## config.mk

```make
export PLATFORM = asap7
export DESIGN_NAME = pipe_hazard_ctrl
export DESIGN_NICKNAME = d
export VERILOG_FILES = /design/src/rtl/pipe_hazard_ctrl.sv
export SDC_FILE = /design/constraint.sdc
export NUM_CORES = 1
export LEC_CHECK = 0
export BUFFER_PORTS_ARGS = -buffer_cell BUFx2_ASAP7_75t_R
export CELL_PAD_IN_SITES_DETAIL_PLACEMENT = 0
export CELL_PAD_IN_SITES_GLOBAL_PLACEMENT = 1
export CORE_MARGIN = 1.2
export CORE_UTILIZATION = 28
export CORNER = TC
export CTS_BUF_LIST = BUFx4_ASAP7_75t_R BUFx8_ASAP7_75t_R
export CTS_CLUSTER_SIZE = 14
export DETAILED_ROUTE_END_ITERATION = 12
export GPL_TIMING_DRIVEN = 0
export PLACE_DENSITY_LB_ADDON = 0.1
export SLEW_MARGIN = 20
export SYNTH_ARGS = -nofsm -noshare
export SYNTH_HDL_FRONTEND = slang
export SYNTH_SLANG_ARGS = --single-unit
```

## constraint.sdc

```tcl
# times in ps, capacitances in fF
create_clock -name clk -period 360 [get_ports clk]
set_input_delay 108 -clock clk [delete_from_list [all_inputs] [get_ports clk]]
set_output_delay 108 -clock clk [all_outputs]
set_load 1 [all_outputs]
```

## src/rtl/pipe_hazard_ctrl.sv

```systemverilog
// Pipeline hazard controller: memory/fetch stalls, load-use interlock and redirect flush.
// Event counters are built only when PIPE_HAZARD_CTRL_PERF_EN is defined.
module pipe_hazard_ctrl #(
    parameter int PIPE_REGS    = 4,
    parameter int REGW         = 3,
    parameter int MEM_IDX      = 2,
    parameter int REDIRECT_IDX = 2
) (
    input  logic                 clk,
    input  logic                 reset_n,
    input  logic                 imem_resp,
    input  logic                 dmem_req,
    input  logic                 dmem_resp,
    input  logic                 redirect,
    input  logic [REGW-1:0]      id_sr1,
    input  logic [REGW-1:0]      id_sr2,
    input  logic                 id_use_sr1,
    input  logic                 id_use_sr2,
    input  logic [REGW-1:0]      id_dest,
    input  logic                 id_wr,
    input  logic                 id_ld,
    output logic [PIPE_REGS-1:0] pipe_load,
    output logic [PIPE_REGS-1:0] pipe_valid,
    output logic                 pc_load,
    output logic                 interlock,
    output logic                 flush,
    output logic [15:0]          perf_stall,
    output logic [15:0]          perf_bubble,
    output logic [15:0]          perf_flush
);

    logic                 stall;
    logic                 src_hit;
    logic [PIPE_REGS-1:0] valid_nxt;
    logic [REGW-1:0]      dest_q [1:PIPE_REGS-1];
    logic [PIPE_REGS-1:1] wr_q;
    logic [PIPE_REGS-1:1] ld_q;
    logic                 unused_meta;

    // Oldest metadata slot is carried for completeness but nothing downstream reads it.
    assign unused_meta = ^{dest_q[PIPE_REGS-1], wr_q[PIPE_REGS-1], ld_q[PIPE_REGS-1]};

    always_comb begin
        stall     = !imem_resp || (pipe_valid[MEM_IDX] && dmem_req && !dmem_resp);
        src_hit   = (id_use_sr1 && (id_sr1 == dest_q[1])) ||
                    (id_use_sr2 && (id_sr2 == dest_q[1]));
        flush     = !stall && redirect && pipe_valid[REDIRECT_IDX];
        interlock = !stall && !redirect && pipe_valid[0] && pipe_valid[1] &&
                    ld_q[1] && wr_q[1] && src_hit;
        pipe_load = '1;
        pc_load   = 1'b1;
        valid_nxt = {pipe_valid[PIPE_REGS-2:0], 1'b1};
        if (stall) begin
            pipe_load = '0;
            pc_load   = 1'b0;
            valid_nxt = pipe_valid;
        end else if (flush) begin
            for (int k = 0; k <= REDIRECT_IDX; k++) begin
                valid_nxt[k] = 1'b0;
            end
        end else if (interlock) begin
            // Decode instruction waits in reg 0 while a bubble enters reg 1.
            pc_load      = 1'b0;
            pipe_load[0] = 1'b0;
            valid_nxt[0] = pipe_valid[0];
            valid_nxt[1] = 1'b0;
        end
    end

    always_ff @(posedge clk or negedge reset_n) begin
        if (!reset_n) begin
            pipe_valid <= '0;
            wr_q       <= '0;
            ld_q       <= '0;
            for (int k = 1; k < PIPE_REGS; k++) begin
                dest_q[k] <= '0;
            end
        end else if (!stall) begin
            pipe_valid <= valid_nxt;
            dest_q[1]  <= id_dest;
            wr_q[1]    <= id_wr && !interlock;
            ld_q[1]    <= id_ld && !interlock;
            for (int k = 2; k < PIPE_REGS; k++) begin
                dest_q[k] <= dest_q[k-1];
                wr_q[k]   <= wr_q[k-1];
                ld_q[k]   <= ld_q[k-1];
            end
        end
    end

`ifdef PIPE_HAZARD_CTRL_PERF_EN
    always_ff @(posedge clk or negedge reset_n) begin
        if (!reset_n) begin
            perf_stall  <= '0;
            perf_bubble <= '0;
            perf_flush  <= '0;
        end else begin
            if (stall && (perf_stall != 16'hFFFF)) begin
                perf_stall <= perf_stall + 16'd1;
            end
            if (interlock && (perf_bubble != 16'hFFFF)) begin
                perf_bubble <= perf_bubble + 16'd1;
            end
            if (flush && (perf_flush != 16'hFFFF)) begin
                perf_flush <= perf_flush + 16'd1;
            end
        end
    end
`else
    assign perf_stall  = 16'h0000;
    assign perf_bubble = 16'h0000;
    assign perf_flush  = 16'h0000;
`endif

endmodule

```

==> flow_metrics.tcl, run 1 <==
set metrics [dict create \
    finClkSkew_ps 1.995 \
    critical_path_class "register to output pin" \
    crit_start "dest_q[8]$_DFFE_PN0N_" \
    critical_path.endpoint "pipe_load[0]" \
    postCtsHoldBufs 0 \
    critical_path.max_stage_delay_ps 72 \
    hold_viol 0 \
    clk_pin_slew_worst_paths_ps 16 \
    grt_pass1_wl_um 454 \
    rsz0062_at_grt "true" \
    tightest_slew_ps 42.26 \
    io_buffers 29 \
    routed_wl_um 300 \
    max_cap_viol_count 0 \
    synth_area_um2 11.65 \
    final_common_cell "BUFx2" \
    grt_pass1_vias 1026 \
    slew_headroom 0.8679 \
    pre_cts_ws_ps -33.04 \
    gp_congestion 0.5161 \
    utilization 0.4989 \
    hold_path_depth 1 \
    syn_inst 105 \
    cp.arrival_ps 270 \
    die_h_um 8.850 \
    drt-initial-drc-count 5 \
    timing.final.crit_share 1.051 \
    reg2reg_to "wr_q[1]$_DFFE_PN0N_" \
    numCtsBuffers 3 \
    crit_slowest_cell "DFFASRHQNx1" \
    drive_gt1_frac 0.5631 \
    period_minus_slack_ps 378.5 \
    vdd_drop_max_v 0.001793 \
    synth_top_area_frac 0.3254 \
    core.rowCount 23 \
    power.density_nw_per_um2 6859 \
    ioPinCount 78 \
    cts.sinks 9 \
    worstReg2RegStart "pipe_valid[2]$_DFFE_PN0N_" \
    required_ps 252 \
    dieArea_um2 78.32 \
    wl_m2_um 100 \
    synth.distinct_cells 23 \
    cts_tree "done" \
    grt_max_degree 13 \
    m3_length_um 119 \
    endpoint_kind "output pin" \
    timing.final.ws_setup_ps -18.47 \
    nets 226 \
    ant_nets 0 \
    violations "setup timing" \
    synthesis.area_per_instance_um2 0.1109 \
    max_freq_ghz 2.642 \
    cts-root-buf "BUFx4" \
    wl_m4_um 55 \
    fill_cells 241 \
    htree_levels 1 \
    status "finished, violations left" \
    hpwl_um 255.2 \
    crit_chain "XOR2x2 -> AND4x1 -> OA211x2 -> NOR2x2 -> BUFx3 -> BUFx6f" \
    synth_area_leaders "BUFx2, DFFASRHQNx1, XOR2x2, NAND2x1, NOR2x1" \
    dr.pass1.iters 2 \
    maxSlewViolCount 0 \
    wl_per_cell_um 1.190 \
    rr_worst_depth 6 \
    gr-total-overflow 0 \
    area_growth_syn_to_layout_pct 69.47 \
    clk_latency_ps 47 \
    reg2reg_slack_ps 118 \
    final_cell_mix "BUFx2, TIELOx1, BUFx3, BUFx6f" \
    via_per_inst 3.972 \
    clk_path_buf_depth 2 \
    synth_warnings 1 \
    ys_ff_latch 9 \
    p_leak_nw 17.66 \
    cp-start-kind "register" \
    num_antenna_cells 0 \
    hold_class "register to register" \
    dr_total_vias 1001 \
    drc_errors 0 \
    grt_use_total 0.04712 \
    start_util 0.2944 \
    die_w_um 8.850 \
    synth.largest_area_cell "BUFx2" \
    finalSetupViolCount 4 \
    core_area_um2 39.57 \
    ys_seq_area_frac 0.2929 \
    worstPathMaxFanout 3 \
]
## cell usage after synthesis (all sizes together)
cell / instances
AND2: 2
AND4: 2
AO21: 3
AO22: 1
AOI21: 1
AOI211: 1
BUF: 54
DFFASRHQN: 9
INV: 7
NAND2: 4
NOR2: 4
OA21: 2
OA211: 2
OAI21: 1
OAI22: 2
OR2: 1
OR4: 1
TIEHI: 1
TIELO: 1
XOR2: 6
## stage by stage
stage          cells   power (W)  hold slack, ps  instance area, um2  TNS [ps]
4_1_cts          246   0.0001320           56.59               19.17    -37.17
2_1_floorplan    160  0.00008197           54.23               14.13         0
3_3_place_gp     235  0.00009579           56.43               17.58    -141.6
5_1_grt          252   0.0001423           56.57               19.74    -67.94
6_report         252   0.0001354           55.93               19.74    -31.85
3_5_place_dp     235  0.00009618           56.61               17.58    -140.9
## per-layer routing
layer,global-route usage,vias up,share of wire
M1,-,421,-
M2,0.08145,448,0.33
M3,0.08256,94,0.40
M4,0.04497,38,0.18
M5,0.02592,0,0.083
M6,0,0,0
M7,0,-,0
## state kept, by name, indices dropped and copies added (netlist names)
signal and flops:
pipe_valid 4, wr_q 1, dest_q 3, ld_q 1
## logic make-up (layout without fill, tap and decap cells)
| group | count (synthesis) | in the layout | share of synthesized area |
|---|---|---|---|
| XOR/XNOR | 6 | 6 | 0.08260 |
| buffers and inverters | 61 | 107 | 0.3767 |
| flip-flops | 9 | 9 | 0.2929 |
| AO/OA/AOI/OAI | 13 | 13 | 0.1314 |
| other | 2 | 57 | 0.007509 |
| AND/OR/NAND/NOR | 14 | 14 | 0.1089 |
## power breakdown
group	internal (W)	leakage [nW]	switching (W)
Clock	0.0000156	0.409	0.0000112
Sequential	0.0000351	1.61	0.00000537
Combinational	0.0000413	15.6	0.0000269
Total	0.0000920	17.7	0.0000434
## critical path: cells and delay by family, from the launching register on
family	cells	cell delay, ps
flops	1	72
xor+xnor	1	42
simple gates	2	39
compound gates	1	35
buf+inv	2	34
## layout make-up
type	instances	area, um2	area share
Timing Repair Buffer	43	3.820	0.1935
Clock inverter	1	0.05832	0.002954
Inverter	7	0.3353	0.01699
Tap cell	46	1.341	0.06795
Multi-Input combinational cell	33	3.878	0.1965
Buffer	53	4.097	0.2075
Tie cell	57	2.493	0.1263
Clock buffer	3	0.3062	0.01551
Sequential cell	9	3.412	0.1728
## how the worst min path moves through the flow
stage / startpoint / to / slack (ps)
floorplan: ld_q[1]$_DFFE_PN0N_ / ld_q[1]$_DFFE_PN0N_ / 54
global placement: ld_q[1]$_DFFE_PN0N_ / ld_q[1]$_DFFE_PN0N_ / 56
detailed placement: ld_q[1]$_DFFE_PN0N_ / ld_q[1]$_DFFE_PN0N_ / 57
CTS: ld_q[1]$_DFFE_PN0N_ / ld_q[1]$_DFFE_PN0N_ / 57
global route: reset_n / pipe_valid[0]$_DFFE_PN0P_ / 57
finish: ld_q[1]$_DFFE_PN0N_ / ld_q[1]$_DFFE_PN0N_ / 56
## what timing repair did
item | 4_1_cts | 5_1_grt
setup buffers | 8 | 5
endpoints found under the setup margin | 7 | 6
cloned | 0 | 1
gates resized for setup | 17 | 1
pin swaps | 7 | 1
Power figures use the tool's default switching activity.
==> run 2: changes to the inputs <==
- CORE_MARGIN: 1.2 -> 1
- CORE_UTILIZATION: 28 -> 25
- TNS_END_PERCENT: not set -> 1
- clock period: 360 -> 310 ps (I/O delays scaled with it)
==> run 2 against run 1 <==
Net effect:
- global-route usage shrank 0.32 points
- clock skew shrank 0.68 ps
- non-clock buffer count shrank 7
- utilization shrank 7.1 points
- power grew 13%
- via count shrank 0.50%
- clock power grew 29%
- combinational power grew 4.1%
- first-iteration DRC count grew 40%
- routed wire length shrank 6.3%
- design area shrank 5.2%
- the flow still finishes with violations (setup timing)
==> flow_metrics.tcl, run 2 (synthesis results as in run 1) <==
set metrics [dict create \
    status "finished, violations left" \
    violations "setup timing" \
    clk_latency_ps 47 \
    clk_path_buf_depth 2 \
    rsz0062_at_grt "true" \
    max_cap_viol_count 0 \
    numCtsBuffers 3 \
    hpwl_um 245.4 \
    final_cells 247 \
    fill_cells 271 \
    final_cell_mix "BUFx2, TIELOx1, BUFx3, DFFASRHQNx1, TIEHIx1" \
    ant_nets 0 \
    setup_tns_ps -189.5 \
    hold_class "input pin to asynchronous set/reset pin" \
    dr.pass1.iters 2 \
    cts-root-buf "BUFx4" \
    top_register "pipe_valid" \
    dr_total_vias 996 \
    top_regs "pipe_valid (4), dest_q (3)" \
    cts.sinks 9 \
    io_buffers 29 \
    cts_tree "done" \
    vdd_drop_max_v 0.001748 \
    power.density_nw_per_um2 8165 \
    maxSlewViolCount 0 \
    largest_reg_flops 4 \
    gp_congestion 0.5223 \
    grt_pass1_wl_um 425 \
    timing.final.ws_setup_ps -49.71 \
    drc_errors 0 \
    routed_wl_um 281 \
    finClkSkew_ps 1.312 \
    finalSetupViolCount 7 \
    core_area_um2 43.74 \
    area_growth_syn_to_layout_pct 60.71 \
    slew_headroom 0.8591 \
    crit_chain "XOR2x2 -> AND4x1 -> OA211x2 -> NOR2x2 -> BUFx3 -> BUFx6f" \
    die_w_um 8.826 \
    gr-total-overflow 0 \
    ioPinCount 78 \
    cp.arrival_ps 267 \
    power_w 0.0001529 \
    htree_levels 1 \
    critical_path_class "register to output pin" \
    start_util 0.2663 \
    critical_path.max_stage_delay_ps 70 \
    worst_path_dominant_cell_family "flip-flops" \
    final_common_cell "BUFx2" \
    period_minus_slack_ps 359.7 \
    nets 219 \
    timing.final.crit_share 1.160 \
    die_h_um 8.826 \
    pre_cts_ws_ps -54.54 \
    via_per_inst 4.032 \
    path_buf_inv 2 \
    cp-start-kind "register" \
    num_antenna_cells 0 \
    grt_use_total 0.04391 \
    required_ps 217 \
    wl_per_cell_um 1.138 \
    placed_cells 237 \
    drive_gt1_frac 0.5477 \
    tightest_slew_ps 45.07 \
    endpoint_kind "output pin" \
    p_leak_nw 15.80 \
    core.rowCount 24 \
    grt_max_degree 13 \
    drt-initial-drc-count 7 \
    clk_pin_slew_worst_paths_ps 14 \
    postCtsHoldBufs 0 \
    dieArea_um2 77.90 \
    crit_slowest_cell "DFFASRHQNx1" \
    utilization 0.4280 \
    grt_pass1_vias 939 \
    worstPathMaxFanout 3 \
    max_freq_ghz 2.780 \
    hold_viol 0 \
    reg2reg_slack_ps 64 \
]
run 2: per-stage QoR:
step                      instance area [um2]  hold WS [ps]
final                                   18.72         43.89
after global routing                    18.72         43.49
after CTS                               18.72         43.89
after detailed placement                17.64         57.15
after global placement                  17.64         56.59
after floorplan                         14.13         54.23
run 2: report_power, final:
group          switching (W)  internal [W]  leakage, nW   total, W
logic              0.0000294     0.0000415         13.7  0.0000710
registers         0.00000640     0.0000408         1.61  0.0000472
clock network      0.0000117     0.0000229        0.477  0.0000347
total              0.0000476      0.000105         15.8   0.000153
run 2: cell type report:
| class | instances | area [um2] | share of cell area |
|---|---|---|---|
| plain buffers | 53 | 3.966 | 0.2118 |
| multi-input cells | 33 | 3.820 | 0.2041 |
| flip-flops and latches | 9 | 3.412 | 0.1822 |
| repair buffers | 36 | 2.887 | 0.1542 |
| tie cells | 57 | 2.493 | 0.1332 |
| well taps | 48 | 1.400 | 0.07477 |
| clock buffers | 4 | 0.4082 | 0.02181 |
| inverters | 7 | 0.3353 | 0.01791 |
run 2: repair_timing:
item,in CTS,in global routing
gates resized for setup,7,0
pin swaps,5,2
endpoints found under the setup margin,7,7
setup buffers,7,0
run 2: layer usage:
layer	vias up	global-route usage	routed length, um
M7	-	0	0
M1	407	-	-
M3	100	0.07992	119
M2	448	0.07506	86
M6	0	0	0
M4	41	0.03406	40
M5	0	0.02895	34
run 2: final timing paths:
| check | from | end | cells after the start |
|---|---|---|---|
| max | dest_q[8]$_DFFE_PN0N_ | pipe_load[0] | 6 |
| min | reset_n | pipe_valid[3]$_DFFE_PN0N_ | 1 |
| max reg2reg | pipe_valid[2]$_DFFE_PN0N_ | wr_q[1]$_DFFE_PN0N_ | 6 |
| min reg2reg | wr_q[1]$_DFFE_PN0N_ | wr_q[1]$_DFFE_PN0N_ | 1 |
| max in group asynchronous | reset_n | dest_q[7]$_DFFE_PN0N_ | 1 |
| min in group clk | wr_q[1]$_DFFE_PN0N_ | wr_q[1]$_DFFE_PN0N_ | 1 |
run 2: worst reg2reg max path: stages, from the launching register on:
cell	delay, ps
DFFASRHQNx1	60
OR2x2	30
OA211x2	33
OA211x2	43
BUFx3	24
BUFx3	22
OAI22x1	15
==> run 3: changes to the inputs <==
- ABC_AREA: not set -> 1
- CORE_UTILIZATION: 25 -> 26
==> run 3 against run 2 <==
Net effect:
- worst setup slack better by 1.4 ps
- die area is 2.0% higher
- combinational power is 3.2% lower
- clock-buffer cell count stayed put
- global-route usage hardly changed
- synthesized cell count is 7.6% higher
- design area is 3.4% higher
- largest cell class unchanged
- the run still ends with setup timing unresolved
- routed wire length is 5.0% lower
- utilization is 0.97 points lower
- area after synthesis is 6.6% higher
==> flow_metrics.tcl, run 3 <==
set metrics [dict create \
    cts_tree "done" \
    hpwl_um 239.3 \
    synthesis.area_per_instance_um2 0.1099 \
    critical_path_class "register to output pin" \
    synth_area_um2 12.42 \
    ys_seq_area_frac 0.2746 \
    synth_most_common_cell "BUFx2" \
    routed_wl_um 267 \
    reg2reg_slack_ps 80 \
    synth_warnings 1 \
    timing.final.crit_share 1.156 \
    endpoint_kind "output pin" \
    vdd_drop_max_v 0.001981 \
    slew_headroom 0.8490 \
    ys.flop_type "DFFASRHQNx1" \
    numCtsBuffers 3 \
    worst-path-stages 8 \
    critPathMostFrequentCell "NOR2x1" \
    place_area_um2 18.40 \
    die_h_um 8.912 \
    cp.arrival_ps 265 \
    core_area_um2 46.29 \
    grt_use_total 0.04370 \
    top_regs "pipe_valid (4), dest_q (3)" \
    synth_area_leaders "BUFx2, DFFASRHQNx1, XOR2x2, NOR2x1, OAI21x1" \
    setup_tns_ps -187.6 \
    syn_inst 113 \
    critical_path.endpoint "pipe_load[0]" \
    status "finished, violations left" \
    drt-initial-drc-count 7 \
    dieArea_um2 79.42 \
    grt_pass1_wl_um 429 \
    ant_nets 0 \
    grt_pass1_vias 988 \
    worstPathMaxFanout 3 \
    critical_path.max_stage_delay_ps 71 \
    clk_latency_ps 46 \
    reg2reg_to "pipe_valid[1]$_DFFE_PN0N_" \
    cts-root-buf "BUFx4" \
    period_minus_slack_ps 358.3 \
    drc_errors 0 \
    crit_slowest_cell "DFFASRHQNx1" \
    required_ps 217 \
    hold_class "input pin to asynchronous set/reset pin" \
    dr_total_vias 969 \
    violations "setup timing" \
    synth.distinct_cells 21 \
    num_antenna_cells 0 \
    ioPinCount 78 \
    cts.sinks 9 \
    via_per_inst 3.815 \
    netlist_top_cells_count "BUFx2, DFFASRHQNx1, INVx1, NOR2x1, NAND2x1" \
    synth.largest_area_cell "BUFx2" \
    largest_reg_flops 4 \
    ys_ff_latch 9 \
    rsz0062_at_grt "true" \
    worstReg2RegStart "dest_q[6]$_DFFE_PN0N_" \
    cp-start-kind "register" \
    finClkSkew_ps 1.338 \
    dr.pass1.iters 2 \
    crit_chain "XOR2x2 -> NAND2x1 -> NOR2x1 -> NOR2x1 -> OAI21x1 -> INVx2 -> BUFx3 -> BUFx6f" \
    finalSetupViolCount 7 \
    top_register "pipe_valid" \
    crit_start "dest_q[7]$_DFFE_PN0N_" \
    power.density_nw_per_um2 7581 \
    grt_max_degree 13 \
    worst_path_dominant_cell_family "flip-flops" \
    htree_levels 1 \
    fin_area_um2 19.36 \
    timing.final.ws_setup_ps -48.30 \
    fill_cells 304 \
    rr_worst_depth 7 \
    hold_viol 0 \
    async_flop_share 1.000 \
    clk_pin_slew_worst_paths_ps 14 \
    area_growth_syn_to_layout_pct 55.87 \
    maxSlewViolCount 0 \
    synth_top_area_frac 0.3052 \
    wl_per_cell_um 1.051 \
    final_common_cell "BUFx2" \
    p_leak_nw 16.02 \
    path_buf_inv 3 \
    tightest_slew_ps 48.32 \
    gp_congestion 0.5036 \
    max_freq_ghz 2.791 \
    final_cell_mix "BUFx2, TIELOx1, DFFASRHQNx1, TIEHIx1" \
    multiInputGateArea_um2 4.359 \
    pre_cts_ws_ps -57.40 \
    gr-total-overflow 0 \
    start_util 0.2683 \
    core.rowCount 25 \
    drive_gt1_frac 0.4951 \
    io_buffers 29 \
    max_cap_viol_count 0 \
    regArea_um2 3.412 \
    clk_path_buf_depth 2 \
    nets 224 \
    die_w_um 8.912 \
]
==> run 3: where the power goes <==
| part | leakage (nW) | internal, W | switching, W | total, W |
|---|---|---|---|---|
| clock network | 0.477 | 0.0000229 | 0.0000114 | 0.0000344 |
| registers | 1.58 | 0.0000379 | 0.00000583 | 0.0000437 |
| logic | 14.0 | 0.0000372 | 0.0000315 | 0.0000687 |
==> run 3: worst min-delay path by stage <==
stage                                   start                   endpoint  slack [ps]  cells past startpoint
floorplan           pipe_valid[0]$_DFFE_PN0P_  pipe_valid[0]$_DFFE_PN0P_          59                      1
global placement    pipe_valid[0]$_DFFE_PN0P_  pipe_valid[0]$_DFFE_PN0P_          62                      1
detailed placement  pipe_valid[0]$_DFFE_PN0P_  pipe_valid[0]$_DFFE_PN0P_          63                      1
CTS                                   reset_n  pipe_valid[0]$_DFFE_PN0P_          44                      1
global route                          reset_n  pipe_valid[0]$_DFFE_PN0P_          43                      1
finish                                reset_n  pipe_valid[0]$_DFFE_PN0P_          44                      1
==> run 3: cell families after synthesis <==
group	share of synthesized area
other	0.007042
XOR/XNOR	0.07981
buffers and inverters	0.3674
AO/OA/AOI/OAI	0.09155
AND/OR/NAND/NOR	0.1796
flip-flops	0.2746
==> run 3: repair_timing <==
action / in CTS / in global routing
setup buffers: 3 / 0
endpoints found under the setup margin: 7 / 7
resized for setup: 6 / 4
endpoints found under the hold margin: 0 / 0
pin swaps: 5 / 5
hold buffers: 0 / 0
==> run 3: metal layers <==
metal	up-vias	track usage	routed length [um]
M2	429	0.07203	77
M3	84	0.07792	110
M5	0	0.02527	31
M1	412	-	-
M4	44	0.04250	48
M6	0	0	0
M7	-	0	0
==> run 3: area by class of cell <==
| cell class | count | share of cell area |
|---|---|---|
| Tie cell | 57 | 0.1288 |
| Inverter | 10 | 0.02711 |
| Multi-Input combinational cell | 39 | 0.2252 |
| Tap cell | 50 | 0.07530 |
| Sequential cell | 9 | 0.1762 |
| Buffer | 53 | 0.2139 |
| Timing Repair Buffer | 32 | 0.1325 |
| Clock buffer | 4 | 0.02108 |
==> run 3: metrics by stage <==
step	instances	hold slack [ps]	total power (W)	util
5_1_grt	254	43.11	0.0001544	0.4183
6_report	254	44.40	0.0001468	0.4183
3_3_place_gp	247	62.28	0.0001079	0.3975
2_1_floorplan	168	59.40	0.00009351	-
4_1_cts	254	44.19	0.0001473	0.4161
3_5_place_dp	247	63.38	0.0001084	0.3975
==> run 3: worst register-to-register path, stage by stage (launching register included) <==
cell	delay [ps]
DFFASRHQNx1	74
XOR2x1	35
NAND2x1	16
NOR2x1	13
NOR2x1	16
OAI21x1	17
BUFx3	27
OAI21x1	14
